`src/rtl/alu_share_arbiter_pkg.sv`:
```
// Shared constants for the ALU share arbiter: default widths, FSM state codes and ALU opcodes.
package alu_arb_pkg;

  localparam int unsigned NUM_REQ_DEF = 2;
  localparam int unsigned DATA_W_DEF  = 32;
  localparam int unsigned OP_W_DEF    = 4;

  localparam logic [1:0] StIdle = 2'd0;
  localparam logic [1:0] StExec = 2'd1;
  localparam logic [1:0] StResp = 2'd2;

  localparam logic [3:0] ALU_AND = 4'b0000;
  localparam logic [3:0] ALU_OR  = 4'b0001;
  localparam logic [3:0] ALU_ADD = 4'b0010;
  localparam logic [3:0] ALU_SUB = 4'b0110;

endpackage

```
`src/rtl/alu_share_arbiter_if.sv`:
```
// Request, ALU and response bundle of the ALU share arbiter; slave = arbiter side,
// master = requesters plus the ALU instance.
interface alu_share_arbiter_if
  import alu_arb_pkg::*;
#(
  parameter int unsigned NUM_REQ = NUM_REQ_DEF,
  parameter int unsigned DATA_W  = DATA_W_DEF,
  parameter int unsigned OP_W    = OP_W_DEF,
  parameter int unsigned ID_W    = (NUM_REQ > 1) ? $clog2(NUM_REQ) : 1
);

  logic [NUM_REQ-1:0]        req_valid;
  logic [NUM_REQ-1:0]        req_ready;
  logic [NUM_REQ*OP_W-1:0]   req_op;
  logic [NUM_REQ-1:0]        req_src;
  logic [NUM_REQ*DATA_W-1:0] req_a;
  logic [NUM_REQ*DATA_W-1:0] req_b;
  logic [NUM_REQ*DATA_W-1:0] req_imm;

  logic [DATA_W-1:0] alu_a;
  logic [DATA_W-1:0] alu_b;
  logic [DATA_W-1:0] alu_imm;
  logic [OP_W-1:0]   alu_op;
  logic              alu_src;
  logic [DATA_W-1:0] alu_result;
  logic              alu_zero;

  logic              rsp_valid;
  logic              rsp_ready;
  logic [ID_W-1:0]   rsp_id;
  logic [DATA_W-1:0] rsp_data;
  logic              rsp_zero;

  modport slave (
    input  req_valid, req_op, req_src, req_a, req_b, req_imm, alu_result, alu_zero, rsp_ready,
    output req_ready, alu_a, alu_b, alu_imm, alu_op, alu_src, rsp_valid, rsp_id, rsp_data,
           rsp_zero
  );

  modport master (
    output req_valid, req_op, req_src, req_a, req_b, req_imm, alu_result, alu_zero, rsp_ready,
    input  req_ready, alu_a, alu_b, alu_imm, alu_op, alu_src, rsp_valid, rsp_id, rsp_data,
           rsp_zero
  );

endinterface

```
`src/rtl/alu_share_arbiter_rr_picker.sv`:
```
// Grant picker: round-robin starting after ptr, or lowest-index-wins when
// ALU_ARB_FIXED_PRIO_EN is defined (no ptr input then).
module rr_picker #(
  parameter int unsigned NUM_REQ = 2,
  parameter int unsigned ID_W    = 1
) (
  input  logic [NUM_REQ-1:0] req,
`ifndef ALU_ARB_FIXED_PRIO_EN
  input  logic [ID_W-1:0]    ptr,
`endif
  output logic [NUM_REQ-1:0] gnt,
  output logic [ID_W-1:0]    idx
);

`ifdef ALU_ARB_FIXED_PRIO_EN
  always_comb begin
    idx = '0;
    for (int i = NUM_REQ - 1; i >= 0; i--) begin
      if (req[i]) idx = ID_W'(i);
    end
    gnt = (|req) ? (NUM_REQ'(1) << idx) : '0;
  end
`else
  logic [NUM_REQ-1:0] rot;
  logic [ID_W-1:0]    off;
  logic [ID_W:0]      sum;

  // Rotate so bit 0 is requester ptr+1, find first set, then rotate the offset back.
  always_comb begin
    rot = NUM_REQ'({req, req} >> (int'(ptr) + 1));
    off = '0;
    for (int i = NUM_REQ - 1; i >= 0; i--) begin
      if (rot[i]) off = ID_W'(i);
    end
    sum = {1'b0, ptr} + {1'b0, off} + (ID_W + 1)'(1);
    if (sum >= (ID_W + 1)'(NUM_REQ)) sum = sum - (ID_W + 1)'(NUM_REQ);
    idx = sum[ID_W-1:0];
    gnt = (|req) ? (NUM_REQ'(1) << idx) : '0;
  end
`endif

endmodule

```
`src/rtl/alu_share_arbiter.sv`:
```
// Shares one combinational ALU among NUM_REQ requesters: accept, execute, respond.
// Build option ALU_ARB_FIXED_PRIO_EN swaps round-robin for fixed lowest-index priority.
module alu_share_arbiter
  import alu_arb_pkg::*;
#(
  parameter int unsigned NUM_REQ = NUM_REQ_DEF,
  parameter int unsigned DATA_W  = DATA_W_DEF,
  parameter int unsigned OP_W    = OP_W_DEF,
  parameter int unsigned ID_W    = (NUM_REQ > 1) ? $clog2(NUM_REQ) : 1
) (
  input logic               clk,
  input logic               rst_n,
  alu_share_arbiter_if.slave bus
);

  logic [1:0]         state_q, state_d;
  logic [NUM_REQ-1:0] gnt;
  logic [ID_W-1:0]    gnt_idx;
  logic               accept;

  logic [OP_W-1:0]    op_sel;
  logic               src_sel;
  logic [DATA_W-1:0]  a_sel, b_sel, imm_sel;

  logic [DATA_W-1:0]  alu_a_q, alu_b_q, alu_imm_q, rsp_data_q;
  logic [OP_W-1:0]    alu_op_q;
  logic               alu_src_q, rsp_zero_q;
  logic [ID_W-1:0]    rsp_id_q;

`ifdef ALU_ARB_FIXED_PRIO_EN
  rr_picker #(.NUM_REQ(NUM_REQ), .ID_W(ID_W)) u_picker (
    .req (bus.req_valid),
    .gnt (gnt),
    .idx (gnt_idx)
  );
`else
  logic [ID_W-1:0] ptr_q;

  rr_picker #(.NUM_REQ(NUM_REQ), .ID_W(ID_W)) u_picker (
    .req (bus.req_valid),
    .ptr (ptr_q),
    .gnt (gnt),
    .idx (gnt_idx)
  );

  // Reset to the last index so requester 0 wins the first arbitration.
  always_ff @(posedge clk or negedge rst_n) begin
    if (!rst_n) begin
      ptr_q <= ID_W'(NUM_REQ - 1);
    end else if (state_q == StResp && bus.rsp_ready) begin
      ptr_q <= rsp_id_q;
    end
  end
`endif

  assign accept = (state_q == StIdle) && (|bus.req_valid);

  always_comb begin
    op_sel  = '0;
    src_sel = 1'b0;
    a_sel   = '0;
    b_sel   = '0;
    imm_sel = '0;
    for (int i = 0; i < NUM_REQ; i++) begin
      if (gnt[i]) begin
        op_sel  = bus.req_op[i*OP_W +: OP_W];
        src_sel = bus.req_src[i];
        a_sel   = bus.req_a[i*DATA_W +: DATA_W];
        b_sel   = bus.req_b[i*DATA_W +: DATA_W];
        imm_sel = bus.req_imm[i*DATA_W +: DATA_W];
      end
    end
  end

  always_comb begin
    state_d = state_q;
    case (state_q)
      StIdle:  if (accept) state_d = StExec;
      StExec:  state_d = StResp;
      StResp:  if (bus.rsp_ready) state_d = StIdle;
      default: state_d = StIdle;
    endcase
  end

  always_ff @(posedge clk or negedge rst_n) begin
    if (!rst_n) begin
      state_q    <= StIdle;
      alu_a_q    <= '0;
      alu_b_q    <= '0;
      alu_imm_q  <= '0;
      alu_op_q   <= '0;
      alu_src_q  <= 1'b0;
      rsp_id_q   <= '0;
      rsp_data_q <= '0;
      rsp_zero_q <= 1'b0;
    end else begin
      state_q <= state_d;
      if (accept) begin
        alu_a_q   <= a_sel;
        alu_b_q   <= b_sel;
        alu_imm_q <= imm_sel;
        alu_op_q  <= op_sel;
        alu_src_q <= src_sel;
        rsp_id_q  <= gnt_idx;
      end
      if (state_q == StExec) begin
        rsp_data_q <= bus.alu_result;
        rsp_zero_q <= bus.alu_zero;
      end
    end
  end

  assign bus.req_ready = (state_q == StIdle) ? gnt : '0;
  assign bus.alu_a     = alu_a_q;
  assign bus.alu_b     = alu_b_q;
  assign bus.alu_imm   = alu_imm_q;
  assign bus.alu_op    = alu_op_q;
  assign bus.alu_src   = alu_src_q;
  assign bus.rsp_valid = (state_q == StResp);
  assign bus.rsp_id    = rsp_id_q;
  assign bus.rsp_data  = rsp_data_q;
  assign bus.rsp_zero  = rsp_zero_q;

endmodule

```
`src/flat_wrapper.sv`:
```
// flat-port wrapper written by rule: the top's interface ports become plain ports
module alu_share_arbiter_flat import alu_arb_pkg::*;
#(
  parameter int unsigned NUM_REQ = NUM_REQ_DEF,
  parameter int unsigned DATA_W  = DATA_W_DEF,
  parameter int unsigned OP_W    = OP_W_DEF,
  parameter int unsigned ID_W    = (NUM_REQ > 1) ? $clog2(NUM_REQ) : 1
)
  (clk, rst_n, bus_req_valid, bus_req_op, bus_req_src, bus_req_a, bus_req_b, bus_req_imm, bus_alu_result, bus_alu_zero, bus_rsp_ready, bus_req_ready, bus_alu_a, bus_alu_b, bus_alu_imm, bus_alu_op, bus_alu_src, bus_rsp_valid, bus_rsp_id, bus_rsp_data, bus_rsp_zero);
  alu_share_arbiter_if #(.NUM_REQ(NUM_REQ), .DATA_W(DATA_W), .OP_W(OP_W), .ID_W(ID_W)) bus_i ();
  input logic clk;
  input logic rst_n;
  input wire logic [$bits(bus_i.req_valid)-1:0] bus_req_valid;
  input wire logic [$bits(bus_i.req_op)-1:0] bus_req_op;
  input wire logic [$bits(bus_i.req_src)-1:0] bus_req_src;
  input wire logic [$bits(bus_i.req_a)-1:0] bus_req_a;
  input wire logic [$bits(bus_i.req_b)-1:0] bus_req_b;
  input wire logic [$bits(bus_i.req_imm)-1:0] bus_req_imm;
  input wire logic [$bits(bus_i.alu_result)-1:0] bus_alu_result;
  input wire logic [$bits(bus_i.alu_zero)-1:0] bus_alu_zero;
  input wire logic [$bits(bus_i.rsp_ready)-1:0] bus_rsp_ready;
  output wire logic [$bits(bus_i.req_ready)-1:0] bus_req_ready;
  output wire logic [$bits(bus_i.alu_a)-1:0] bus_alu_a;
  output wire logic [$bits(bus_i.alu_b)-1:0] bus_alu_b;
  output wire logic [$bits(bus_i.alu_imm)-1:0] bus_alu_imm;
  output wire logic [$bits(bus_i.alu_op)-1:0] bus_alu_op;
  output wire logic [$bits(bus_i.alu_src)-1:0] bus_alu_src;
  output wire logic [$bits(bus_i.rsp_valid)-1:0] bus_rsp_valid;
  output wire logic [$bits(bus_i.rsp_id)-1:0] bus_rsp_id;
  output wire logic [$bits(bus_i.rsp_data)-1:0] bus_rsp_data;
  output wire logic [$bits(bus_i.rsp_zero)-1:0] bus_rsp_zero;
  assign bus_i.req_valid = bus_req_valid;
  assign bus_i.req_op = bus_req_op;
  assign bus_i.req_src = bus_req_src;
  assign bus_i.req_a = bus_req_a;
  assign bus_i.req_b = bus_req_b;
  assign bus_i.req_imm = bus_req_imm;
  assign bus_i.alu_result = bus_alu_result;
  assign bus_i.alu_zero = bus_alu_zero;
  assign bus_i.rsp_ready = bus_rsp_ready;
  assign bus_req_ready = bus_i.req_ready;
  assign bus_alu_a = bus_i.alu_a;
  assign bus_alu_b = bus_i.alu_b;
  assign bus_alu_imm = bus_i.alu_imm;
  assign bus_alu_op = bus_i.alu_op;
  assign bus_alu_src = bus_i.alu_src;
  assign bus_rsp_valid = bus_i.rsp_valid;
  assign bus_rsp_id = bus_i.rsp_id;
  assign bus_rsp_data = bus_i.rsp_data;
  assign bus_rsp_zero = bus_i.rsp_zero;
  alu_share_arbiter #(.NUM_REQ(NUM_REQ), .DATA_W(DATA_W), .OP_W(OP_W), .ID_W(ID_W)) u_core (.clk(clk), .rst_n(rst_n), .bus(bus_i));
endmodule
```
`config.mk`:
```
export PLATFORM = asap7
export DESIGN_NAME = alu_share_arbiter_flat
export DESIGN_NICKNAME = d
export VERILOG_FILES = /design/src/rtl/alu_share_arbiter_pkg.sv /design/src/rtl/alu_share_arbiter_if.sv /design/src/rtl/alu_share_arbiter_rr_picker.sv /design/src/rtl/alu_share_arbiter.sv /design/src/flat_wrapper.sv
export SDC_FILE = /design/constraint.sdc
export NUM_CORES = 1
export LEC_CHECK = 0
export ABC_AREA = 1
export BUFFER_PORTS_ARGS = -buffer_cell BUFx2_ASAP7_75t_R
export CAP_MARGIN = 25
export CORE_MARGIN = 0.5
export CORE_UTILIZATION = 37
export CORNER = TC
export CTS_CLUSTER_DIAMETER = 40
export DETAILED_ROUTE_END_ITERATION = 8
export PLACE_DENSITY_LB_ADDON = 0.3
export SLEW_MARGIN = 20
export SYNTH_ARGS = -nofsm -noshare
export SYNTH_HDL_FRONTEND = slang
export SYNTH_SLANG_ARGS = --single-unit
```
`constraint.sdc`:
```
# times in ps, capacitances in fF
create_clock -name clk -period 490 [get_ports clk]
set_clock_uncertainty 20 [all_clocks]
set_input_delay 49 -clock clk [delete_from_list [all_inputs] [get_ports clk]]
set_output_delay 49 -clock clk [all_outputs]
set_load 2 [all_outputs]
```
`asap7_excerpts/config.mk`:
```
# Excerpt of asap7/config.mk
# A value set with ?= is a default, which the design's own settings replace.
export DONT_USE_CELLS          = *x1p*_ASAP7* *xp*_ASAP7*
export DONT_USE_CELLS          += SDF* ICG*
export IO_PLACER_H             ?= M4
export IO_PLACER_V             ?= M5
export MIN_ROUTING_LAYER       ?= M2
export MIN_CLK_ROUTING_LAYER   ?= M4
export MAX_ROUTING_LAYER       ?= M7
```
`asap7_excerpts/tech.lef`:
```
# Excerpt of asap7/lef/asap7_tech_1x_201209.lef
LAYER M1
  TYPE ROUTING ;
  DIRECTION VERTICAL ;
  PITCH 0.036 ;
  WIDTH 0.018 ;
END M1
LAYER M2
  TYPE ROUTING ;
  DIRECTION HORIZONTAL ;
  WIDTH 0.018 ;
  PITCH 0.045 0.036 ;
END M2
LAYER M3
  TYPE ROUTING ;
  DIRECTION VERTICAL ;
  PITCH 0.036 ;
  WIDTH 0.018 ;
END M3
LAYER M4
  TYPE ROUTING ;
  DIRECTION HORIZONTAL ;
  PITCH 0.048 ;
  WIDTH 0.024 ;
END M4
LAYER M5
  TYPE ROUTING ;
  DIRECTION VERTICAL ;
  PITCH 0.048 ;
  WIDTH 0.024 ;
END M5
LAYER M6
  TYPE ROUTING ;
  DIRECTION HORIZONTAL ;
  PITCH 0.064 ;
  WIDTH 0.032 ;
END M6
LAYER M7
  TYPE ROUTING ;
  DIRECTION VERTICAL ;
  PITCH 0.064 ;
  WIDTH 0.032 ;
  TYPE ROUTING ;
  DIRECTION VERTICAL ;
END M7
# Excerpt of asap7/lef/asap7sc7p5t_28_R_1x_220121a.lef
SITE asap7sc7p5t
  CLASS CORE ;
  SIZE 0.054 BY 0.270 ;
END asap7sc7p5t
```
`asap7_excerpts/setRC.tcl`:
```
# Excerpt of asap7/setRC.tcl
# Resistance in kohm and capacitance in fF, per um of wire. Final timing uses extracted values instead.
set_layer_rc -layer M2 -resistance 4.62311E-02 -capacitance 1.84542E-01
set_layer_rc -layer M3 -resistance 3.63251E-02 -capacitance 1.53955E-01
set_layer_rc -layer M4 -resistance 2.03083E-02 -capacitance 1.89434E-01
set_layer_rc -layer M5 -resistance 1.93005E-02 -capacitance 1.71593E-01
set_layer_rc -layer M6 -resistance 1.18619E-02 -capacitance 1.76146E-01
set_layer_rc -layer M7 -resistance 1.25311E-02 -capacitance 1.47030E-01
set_wire_rc -signal -resistance 3.23151E-02 -capacitance 1.73323E-01
set_wire_rc -clock -resistance 5.13971E-02 -capacitance 1.44549E-01
```
`asap7_excerpts/cells.lib`:
```
/* Parts of the Liberty data used for synthesis and timing (excerpt, values as in the source). It
   holds, for a selection of cell families, the type with the most total area after synthesis of run
   1. It also covers part of the worst setup path after layout of run 1. Delay tables are given for
   some arcs of that path, cut to the rows and columns near its slews and loads. Units and nominal
   conditions, the same in each file, are given once. Everything else is left out. */
/* asap7/lib/NLDM/asap7sc7p5t_AO_RVT_TT_nldm_211120.lib.gz */
library (asap7sc7p5t_AO_RVT_TT_nldm_211120) {
  delay_model : table_lookup;
  capacitive_load_unit (1,ff);
  leakage_power_unit : "1pW";
  time_unit : "1ps";
  voltage_unit : "1V";
  input_threshold_pct_fall : 50;
  input_threshold_pct_rise : 50;
  nom_temperature : 25;
  nom_voltage : 0.7;
  output_threshold_pct_fall : 50;
  output_threshold_pct_rise : 50;
  slew_lower_threshold_pct_fall : 10;
  slew_lower_threshold_pct_rise : 10;
  slew_upper_threshold_pct_fall : 90;
  slew_upper_threshold_pct_rise : 90;
  operating_conditions (PVT_0P7V_25C) {
    process : 1;
    temperature : 25;
    voltage : 0.7;
  }
  cell (AOI21x1_ASAP7_75t_R) {
    area : 0.11664;
    leakage_power () {
      value : 126.959;
    }
    pin (Y) {
      direction : output;
      function : "(!A1 * !B) + (!A2 * !B)";
      max_capacitance : 23.04;
    }
    pin (A1) {
      direction : input;
      capacitance : 1.11252;
    }
    pin (A2) {
      direction : input;
      capacitance : 0.963289;
    }
    pin (B) {
      direction : input;
      capacitance : 1.13437;
    }
  }
}
/* asap7/lib/NLDM/asap7sc7p5t_INVBUF_RVT_TT_nldm_220122.lib.gz */
library (asap7sc7p5t_INVBUF_RVT_TT_nldm_211120) {
  lu_table_template (delay_template_7x7_x1) {
    variable_1 : input_net_transition;
    variable_2 : total_output_net_capacitance;
  }
  cell (BUFx2_ASAP7_75t_R) {
    area : 0.0729;
    pin (Y) {
      direction : output;
      function : "A";
      max_capacitance : 92.16;
      timing () {
        related_pin : "A";
        timing_sense : positive_unate;
        timing_type : combinational;
        cell_rise (delay_template_7x7_x1) {
          index_1 ("10, 20");
          index_2 ("1.44, 2.88");
          values ( \
            "18.9382, 22.2233", \
            "22.2077, 25.515" \
          );
        }
      }
    }
    pin (A) {
      direction : input;
      capacitance : 0.534279;
    }
  }
  cell (INVx1_ASAP7_75t_R) {
    area : 0.04374;
    leakage_power () {
      value : 51.1588;
    }
    pin (Y) {
      direction : output;
      function : "!A";
      max_capacitance : 46.08;
    }
    pin (A) {
      direction : input;
      capacitance : 0.619928;
    }
  }
}
/* asap7/lib/NLDM/asap7sc7p5t_SEQ_RVT_TT_nldm_220123.lib */
library (asap7sc7p5t_SEQ_RVT_TT_nldm_220123) {
  lu_table_template (delay_template_7x7) {
    variable_1 : input_net_transition;
    variable_2 : total_output_net_capacitance;
  }
  cell (DFFASRHQNx1_ASAP7_75t_R) {
    area : 0.37908;
    leakage_power () {
      value : 288.555;
    }
    pin (QN) {
      direction : output;
      function : "IQN";
      max_capacitance : 46.08;
      timing () {
        related_pin : "CLK";
        timing_sense : non_unate;
        timing_type : rising_edge;
        cell_rise (delay_template_7x7) {
          index_1 ("10, 20");
          index_2 ("0.72, 1.44");
          values ( \
            "53.0107, 58.1956", \
            "56.3661, 61.5683" \
          );
        }
      }
    }
    pin (CLK) {
      direction : input;
      capacitance : 0.462899;
    }
    pin (D) {
      direction : input;
      capacitance : 0.561679;
    }
    pin (RESETN) {
      direction : input;
      capacitance : 0.73979;
    }
    pin (SETN) {
      direction : input;
      capacitance : 1.07945;
    }
    ff (IQN,IQNN) {
      clear : "!SETN";
      clocked_on : "CLK";
      next_state : "!D";
      preset : "!RESETN";
    }
  }
}
/* asap7/lib/NLDM/asap7sc7p5t_SIMPLE_RVT_TT_nldm_211120.lib.gz */
library (asap7sc7p5t_SIMPLE_RVT_TT_nldm_211120) {
  lu_table_template (delay_template_7x7_x1) {
    variable_1 : input_net_transition;
    variable_2 : total_output_net_capacitance;
  }
  cell (AND2x2_ASAP7_75t_R) {
    area : 0.08748;
    pin (Y) {
      direction : output;
      function : "(A * B)";
      max_capacitance : 92.16;
      timing () {
        related_pin : "B";
        timing_sense : positive_unate;
        timing_type : combinational;
        cell_rise (delay_template_7x7_x1) {
          index_1 ("20, 40, 80");
          index_2 ("1.44, 2.88, 5.76, 11.52");
          values ( \
            "24.0901, 27.6689, 33.958, 45.7099", \
            "29.1856, 32.8519, 39.2134, 50.9233", \
            "35.9253, 39.6315, 46.0417, 57.8838" \
          );
        }
      }
    }
    pin (A) {
      direction : input;
      capacitance : 0.483326;
    }
    pin (B) {
      direction : input;
      capacitance : 0.526322;
    }
  }
  cell (AND3x1_ASAP7_75t_R) {
    area : 0.08748;
    pin (Y) {
      direction : output;
      function : "(A * B * C)";
      max_capacitance : 46.08;
      timing () {
        related_pin : "A";
        timing_sense : positive_unate;
        timing_type : combinational;
        cell_rise (delay_template_7x7_x1) {
          index_1 ("160, 320");
          index_2 ("0.72, 1.44");
          values ( \
            "46.8281, 50.8046", \
            "59.5596, 63.9331" \
          );
        }
      }
    }
    pin (A) {
      direction : input;
      capacitance : 0.589755;
    }
    pin (B) {
      direction : input;
      capacitance : 0.553015;
    }
    pin (C) {
      direction : input;
      capacitance : 0.55229;
    }
  }
}
```
# [Use of the excerpt's cells after synthesis of run 1]
[synth_cell_usage] cell="DFFASRHQNx1" count=138 total_area_um2=52.313
[synth_cell_usage] cell="AOI21x1" count=303 total_area_um2=35.342
[synth_cell_usage] cell="INVx1" count=242 total_area_um2=10.585
[synth_cell_usage] cell="BUFx2" count=62 total_area_um2=4.520
[synth_cell_usage] cell="AND3x1" count=34 total_area_um2=2.974
[synth_cell_usage] cell="AND2x2" count=3 total_area_um2=0.262
[synth_cell_usage] cell="types not in the excerpt (11)" count=263 total_area_um2=28.679
[synth_cell_usage] cell="all cells" count=1045 total_area_um2=134.675

# [Slew, load and delay along the final worst setup path of run 1]
# Loads are pin plus wire capacitance. Wire resistance can move a delay away from a plain table lookup.
[layout_path_start] path_type="register to output" launch_clk_at_ps=84.3
[layout_arcs] cell="DFFASRHQNx1" pins="CLK->QN" edge_in_out="rise->rise" wire_delay_in_ps=0.0 input_slew_ps=16.3 fanout=2 output_load_fF=1.19 cell_delay_ps=58.5 out_arrival_ps=142.9
[layout_arcs] cell="AND2x2" pins="B->Y" edge_in_out="rise->rise" wire_delay_in_ps=0.0 input_slew_ps=23.6 fanout=3 output_load_fF=5.33 cell_delay_ps=33.2 out_arrival_ps=176.1
[layout_arcs] cell="BUFx3" pins="A->Y" edge_in_out="rise->rise" wire_delay_in_ps=1.1 input_slew_ps=30.2 fanout=37 output_load_fF=47.70 cell_delay_ps=74.7 out_arrival_ps=251.9
[layout_arcs] cell="AND3x1" pins="A->Y" edge_in_out="rise->rise" wire_delay_in_ps=25.7 input_slew_ps=175.2 fanout=1 output_load_fF=0.65 cell_delay_ps=47.6 out_arrival_ps=325.2
[layout_arcs] cell="BUFx2" pins="A->Y" edge_in_out="rise->rise" wire_delay_in_ps=0.0 input_slew_ps=15.6 fanout=1 output_load_fF=2.19 cell_delay_ps=22.4 out_arrival_ps=347.6
[layout_path_end] arrival_time_ps=347.8 required_time_ps=421.0 setup_slack_ps=73.2

==> impl_metrics.csv, run 1 <==
group,metric,value,unit
sta,relSlewSlack,0.1662,
final_layout,design.final.nets,2332,
clocking,tritoncts,"done",
detailed_routing,viasPerCell,5.933,
sta,period_share,0.8506,
global_routing,grt_usage,0.1100,
yosys,synth-seq-cells,138,
detailed_routing,detailroute.via_count,13320,
hold_path,min_delay_worst_endpoint,"u_core.state_q[1]$_DFFE_PN0P_",
sta,tightest_slew,266.8,ps
critical_path,critPathMaxFanout,37,
clocking,clock_tree.htree_level_count,4,
yosys,synth.largest_area_cell,"DFFASRHQNx1_ASAP7_75t_R",
sta,drv_slew,0,
critical_path,cell_by_cell_listing_of_the_critical_path,"AND2x2, BUFx3, AND3x1, BUFx2",
critical_path,regToRegStartpoint,"u_core.state_q[1]$_DFFE_PN0P_",
sta,unrepaired_setup_endpoints_after_global_routing,"no",
detailed_routing,m3WireLength,2.050,mm
clocking,root_buffer,"BUFx4_ASAP7_75t_R",
clocking,clock_sinks,138,
placed_design,numPortBuffers,377,
yosys,synth_async_sr_flop_share,1.000,
run,cap_viol_max_count,0,
detailed_routing,detailedRoute.firstIterationViolations,176,
floorplanning,die_height,20.08,microns
hold_path,worstHoldPathType,"in -> reg",
sta,hold_viol_final,0,
detailed_routing,drt-pass1-iter-count,4,
pwr,power_per_cell_area,12030,nW/um^2
detailed_routing,drt-total-wl,3.892,mm
sta,fmaxAchievable,2399,MHz
yosys,synth.avg_cell_area,0.1289,sq um
critical_path,worst-endpoint-arrival,348,ps
critical_path,critical_path_required,421,ps
global_routing,grt_first_pass_wirelength,5.764,mm
final_layout,area.growth.synth_to_final,59.94,%
sta,timing.final.ws_setup,73.20,ps
sta,tns,0,ps
yosys,synth_top_cell_area_share,0.3884,
detailed_routing,wl_m4,400,microns
floorplanning,floorplan.rows,70,
critical_path,critical_path_class,"reg -> out",
clocking,post_cts.resized_instances,0,
floorplanning,die-width,20.08,microns
yosys,post_synth_most_frequent_cells,"303 x AOI21x1_ASAP7_75t_R, 242 x INVx1_ASAP7_75t_R, 138 x DFFASRHQNx1_ASAP7_75t_R",
clocking,cts.repair_timing.setup_buffer_count,0,
clocking,clk_path_buf_depth,2,
critical_path,critPathCaptureType,"output pin",
placed_design,dpl_worst_slack,152.5,ps
global_routing,grt_max_degree,68,
pwr,vdd_ir_drop_max,0.005037,V
global_routing,global_route.overflow_total,0,
floorplanning,dieArea,403.1,sq um
clocking,clkTransAtPathRegs,16,ps
yosys,synthesis.instances,1045,
critical_path,r2r-end,"u_core.bus.alu_a[0]$_DFFE_PN0P_",
status,status,"completed",
hold_path,hold_path_startpoint,"bus_rsp_ready",
global_routing,first_global_vias,12210,
yosys,synth_area_leaders,"DFFASRHQNx1_ASAP7_75t_R 39%, AOI21x1_ASAP7_75t_R 26%, INVx1_ASAP7_75t_R 7.9%",
detailed_routing,antenna_violating_nets_left,0,
critical_path,worst_path_max_delay_cell,"BUFx3_ASAP7_75t_R",
critical_path,r2r.worst_path.cells,6,
detailed_routing,wire_per_inst,1.734,microns
hold_path,worst_hold_path.num_cells,5,
detailed_routing,drc_errors,0,
floorplanning,core,359.3,sq um
placed_design,place.gp.congestion,0.5687,
floorplanning,pin_count,378,
final_layout,post-route-util,0.5996,
yosys,synth.cell_area,134.7,sq um
sta,timing.hold.ws,4.921,ps
floorplanning,initial_utilization,0.3749,
critical_path,critical_path.max_stage_delay,75,ps
pwr,power.leakage,154.5,nW
yosys,synthMostInstantiatedCell,"AOI21x1_ASAP7_75t_R",
yosys,yosysUniqueCellTypes,17,
yosys,ys_seq_area_frac,0.3884,
clocking,cts_made_buffers,17,
yosys,ys.warnings.count,1,
clocking,cts_hold_buffers,335,
yosys,postSynth.topFlopCell,"DFFASRHQNx1_ASAP7_75t_R",
detailed_routing,detail_route.wirelength.m2,1.272,mm
final_layout,post_route_cells_drive_above_1_share,0.5107,
placed_design,dpl-instance-area,167.0,sq um
sta,finalSetupViolations,0,
clocking,worst_skew_pair.late_latency,84,ps
final_layout,num_antenna_cells,0,
placed_design,dp_hpwl,2.372,mm
final_layout,finish.instance_area,215.4,sq um
critical_path,worstSetupStartpointType,"flip-flop",
sta,period_minus_slack,416.8,ps
critical_path,timing.reg2reg.setup_slack,123,ps
## flip-flops by register name, indices dropped and copies added, names as in the netlist
signal,cells
u_core.bus.rsp_data,32
u_core.ptr_q,1
u_core.bus.rsp_zero,1
u_core.bus.alu_imm,32
u_core.bus.rsp_id,1
u_core.bus.alu_src,1
u_core.state_q,2
u_core.bus.alu_b,32
u_core.bus.alu_a,32
u_core.bus.alu_op,4
## per-stage QoR
stage / power (mW) / std cells
floorplan: 1.705 / 1182
global placement: 1.974 / 1639
detailed placement: 1.983 / 1639
CTS: 2.509 / 2006
global route: 2.685 / 2245
finish: 2.592 / 2245
## logic make-up (layout without fill, tap and decap cells)
| logic type | Yosys count | count (layout) | synth area share |
|---|---|---|---|
| AND/OR/NAND/NOR | 248 | 248 | 0.1918 |
| buffers and inverters | 319 | 1242 | 0.1332 |
| flip-flops | 138 | 138 | 0.3884 |
| other | 1 | 138 | 0.0003248 |
| AO/OA/AOI/OAI | 339 | 339 | 0.2862 |
## critical path: cells and delay by family (launching register included)
kind,cells,cell delay [ps]
buffers and inverters,2,97
flip-flops,1,59
AND/OR/NAND/NOR,2,81
## layout by cell type (no fill, tap or decap), drive strengths merged
cell type | netlist | final
BUF | 77 | 988
AOI21 | 303 | 303
INV | 242 | 251
DFFASRHQN | 138 | 138
TIEHI | 1 | 138
NAND2 | 109 | 109
NOR2 | 102 | 102
AND3 | 34 | 34
AO21 | 34 | 34
AND2 | 3 | 3
CKINVDC | 0 | 3
OA21 | 1 | 1
AO22 | 1 | 1
## how the worst max path moves through the flow
stage / from / to / slack (ps) / depth (start not counted)
floorplan: u_core.state_q[1]$_DFFE_PN0P_ / u_core.bus.alu_a[24]$_DFFE_PN0P_ / 230 / 8
global placement: bus_req_valid[0] / u_core.bus.alu_a[0]$_DFFE_PN0P_ / 153 / 7
detailed placement: bus_req_valid[0] / u_core.bus.alu_b[31]$_DFFE_PN0P_ / 153 / 7
CTS: u_core.state_q[0]$_DFFE_PN0P_ / bus_req_ready[0] / 81 / 4
global route: u_core.state_q[1]$_DFFE_PN0P_ / bus_req_ready[0] / 60 / 4
finish: u_core.state_q[0]$_DFFE_PN0P_ / bus_req_ready[0] / 73 / 4
## power breakdown
part	total, mW	leakage [nW]	internal [mW]	switching, mW
combinational	1.60	122	0.707	0.897
sequential	0.649	24.9	0.600	0.0487
clock	0.339	7.43	0.180	0.159
total	2.59	155	1.49	1.10
## area by class of cell
type                       count  area (sq um)
clock buffer                  20         3.922
clock inverter                12         1.910
fill                        1739         143.8
inverter                     242         10.59
multi-input combinational    587         64.39
sequential                   138         52.31
tap                          140         4.082
tie                          138         6.036
timing repair buffer         968         72.17
## per-layer routing
| layer | global-route usage | part of all wire |
|---|---|---|
| M7 | 0 | 0 |
| M6 | 0 | 0 |
| M5 | 0.03519 | 0.043 |
| M4 | 0.03032 | 0.10 |
| M3 | 0.2346 | 0.53 |
| M2 | 0.2353 | 0.33 |
No activity file was read; power rests on OpenSTA's default activity.
==> inputs of run 2 (changes only) <==
- CELL_PAD_IN_SITES_DETAIL_PLACEMENT: unset -> 1
- CELL_PAD_IN_SITES_GLOBAL_PLACEMENT: unset -> 1
- SLEW_MARGIN: 20 -> unset
==> impl_metrics.csv, run 2 (synthesis results as in run 1) <==
group,metric,value,unit
global_routing,grt_usage,0.1271,
floorplanning,pin_count,378,
detailed_routing,drt-pass1-iter-count,4,
clocking,cts.repair_timing.setup_buffer_count,0,
floorplanning,die_height,20.08,microns
final_layout,post_route_cells_drive_above_1_share,0.5139,
floorplanning,floorplan.rows,70,
sta,tightest_slew,295.3,ps
detailed_routing,wire_per_inst,2.259,microns
clocking,root_buffer,"BUFx4_ASAP7_75t_R",
sta,hold_viol_final,0,
sta,period_share,0.8427,
floorplanning,core,359.3,sq um
detailed_routing,detail_route.wirelength.m2,1.606,mm
final_layout,design.final.nets,2346,
final_layout,final-instance-count-excl-fill,2259,
placed_design,place.gp.congestion,0.5717,
final_layout,finish.instance_area,215.8,sq um
clocking,worst_skew_pair.late_latency,85,ps
pwr,power_per_cell_area,12290,nW/um^2
critical_path,critical_path.max_stage_delay,71,ps
detailed_routing,m3WireLength,2.784,mm
detailed_routing,viasPerCell,6.251,
critical_path,worstSetupStartpointType,"flip-flop",
global_routing,first_global_vias,12870,
final_layout,num_antenna_cells,0,
critical_path,cell_by_cell_listing_of_the_critical_path,"NAND2x1, BUFx10, NAND2x1, AND2x2, BUFx2",
final_layout,mostFrequentLayoutCell,"BUFx2_ASAP7_75t_R",
critical_path,critPathMaxFanout,103,
pwr,power.leakage,155.4,nW
clocking,post_cts.resized_instances,0,
global_routing,grt_first_pass_wirelength,6.528,mm
run,cap_viol_max_count,0,
clocking,clk_path_buf_depth,2,
critical_path,worst-path-buf-inv,2,
status,status,"completed",
final_layout,mostFrequentLayoutCells,"954 x BUFx2_ASAP7_75t_R, 303 x AOI21x1_ASAP7_75t_R, 242 x INVx1_ASAP7_75t_R",
critical_path,worst_path_max_delay_cell,"DFFASRHQNx1_ASAP7_75t_R",
clocking,clock_sinks,138,
critical_path,worst-endpoint-arrival,344,ps
critical_path,critical_path_class,"reg -> out",
placed_design,total_placed_cells_including_tap_cells,1649,
critical_path,worst_path_dominant_cell_family,"simple AND/OR/NAND/NOR gates",
placed_design,dpl-instance-area,168.1,sq um
detailed_routing,drt-total-wl,5.103,mm
detailed_routing,detailedRoute.firstIterationViolations,195,
sta,period_minus_slack,412.9,ps
detailed_routing,drc_errors,0,
placed_design,numPortBuffers,377,
floorplanning,die-width,20.08,microns
sta,finalSetupViolations,0,
clocking,clock_tree.htree_level_count,4,
sta,fmaxAchievable,2422,MHz
pwr,vdd_ir_drop_max,0.004762,V
clocking,clkTransAtPathRegs,15,ps
floorplanning,dieArea,403.1,sq um
clocking,cts_made_buffers,17,
detailed_routing,routed.top_layer,"M5",
detailed_routing,detailroute.via_count,14120,
detailed_routing,antenna_violating_nets_left,0,
sta,tns,0,ps
critical_path,critical_path_required,421,ps
hold_path,worstHoldPathType,"in -> reg",
sta,drv_slew,0,
placed_design,dp_hpwl,2.583,mm
critical_path,critPathCaptureType,"output pin",
clocking,tritoncts,"done",
sta,relSlewSlack,0.07717,
detailed_routing,wl_m4,490,microns
final_layout,area.growth.synth_to_final,60.20,%
global_routing,grt_max_degree,105,
global_routing,global_route.overflow_total,0,
critical_path,worst_path_most_repeated_cell,"NAND2x1_ASAP7_75t_R",
sta,unrepaired_setup_endpoints_after_global_routing,"no",
floorplanning,initial_utilization,0.3749,
-- run 2: cell count changes in the layout (fill, tap and decap cells not counted) --
cell                      change
CKINVDCx5p33_ASAP7_75t_R      -2
CKINVDCx6p67_ASAP7_75t_R      -1
INVx6_ASAP7_75t_R             -5
BUFx16f_ASAP7_75t_R           -2
INVx4_ASAP7_75t_R             +2
BUFx6f_ASAP7_75t_R            -2
BUFx8_ASAP7_75t_R             -1
BUFx2_ASAP7_75t_R             +9
BUFx10_ASAP7_75t_R            +7
BUFx3_ASAP7_75t_R             +8
INVx3_ASAP7_75t_R             +1
-- run 2: routing by layer --
metal  vias to the layer above  GRT usage
M1                        5184          -
M2                        7662     0.2658
M3                        1020     0.2686
M4                         255    0.04110
M5                           0    0.04459
M6                           0          0
M7                           -          0
-- run 2: path summary, 6_finish.rpt --
path	from	to	slack [ps]	cells after the start
worst max-delay path	u_core.ptr_q$_DFFE_PN1P_	bus_req_ready[1]	77	5
min in group asynchronous	rst_n	u_core.state_q[1]$_DFFE_PN0P_	15	5
worst max register to register	u_core.ptr_q$_DFFE_PN1P_	u_core.bus.alu_b[15]$_DFFE_PN0P_	120	7
max in group asynchronous	rst_n	u_core.ptr_q$_DFFE_PN1P_	369	5
worst min-delay path	bus_alu_result[20]	u_core.bus.rsp_data[20]$_DFFE_PN0P_	10	5
worst min register to register	u_core.bus.rsp_data[7]$_DFFE_PN0P_	u_core.bus.rsp_data[7]$_DFFE_PN0P_	50	2
-- run 2: worst register-to-register path, delay by kind of cell, from the launching register on --
family,cells,stage delay [ps]
flip-flops,1,71
AND/OR/NAND/NOR,3,153
buffers and inverters,3,97
AO/OA/AOI/OAI,1,10
-- run 2: where the power goes --
group / switching [mW] / internal, mW
clock network: 0.146 / 0.209
registers: 0.0574 / 0.601
logic: 0.942 / 0.697
total: 1.15 / 1.51
-- run 2: through the flow --
stage / total power, mW / utilization / hold WS (ps) / worst slack (ps)
global route: 2.739 / 0.6006 / 2.828 / 67.82
floorplan: 1.705 / - / 2.332 / 229.7
CTS: 2.534 / 0.5520 / -36.55 / 85.36
finish: 2.652 / 0.6006 / 9.782 / 77.06
detailed placement: 1.994 / 0.4679 / 47.43 / 156.7
global placement: 1.979 / 0.4679 / 46.83 / 160.1
-- run 2: final cells by class --
type                    count  area [sq um]
clock inverters             7        0.5832
flip-flops and latches    138         52.31
well taps                 140         4.082
inverters                 242         10.59
fillers                  3004         143.5
tie cells                 138         6.036
multi-input cells         587         64.39
clock buffers              25         4.841
repair buffers            982         72.93
-- run 2: timing repair --
item / 4_1_cts / 5_1_grt
endpoints found under the setup margin: 0 / 0
hold buffers: 340 / 238
hold endpoints to repair: 201 / 201
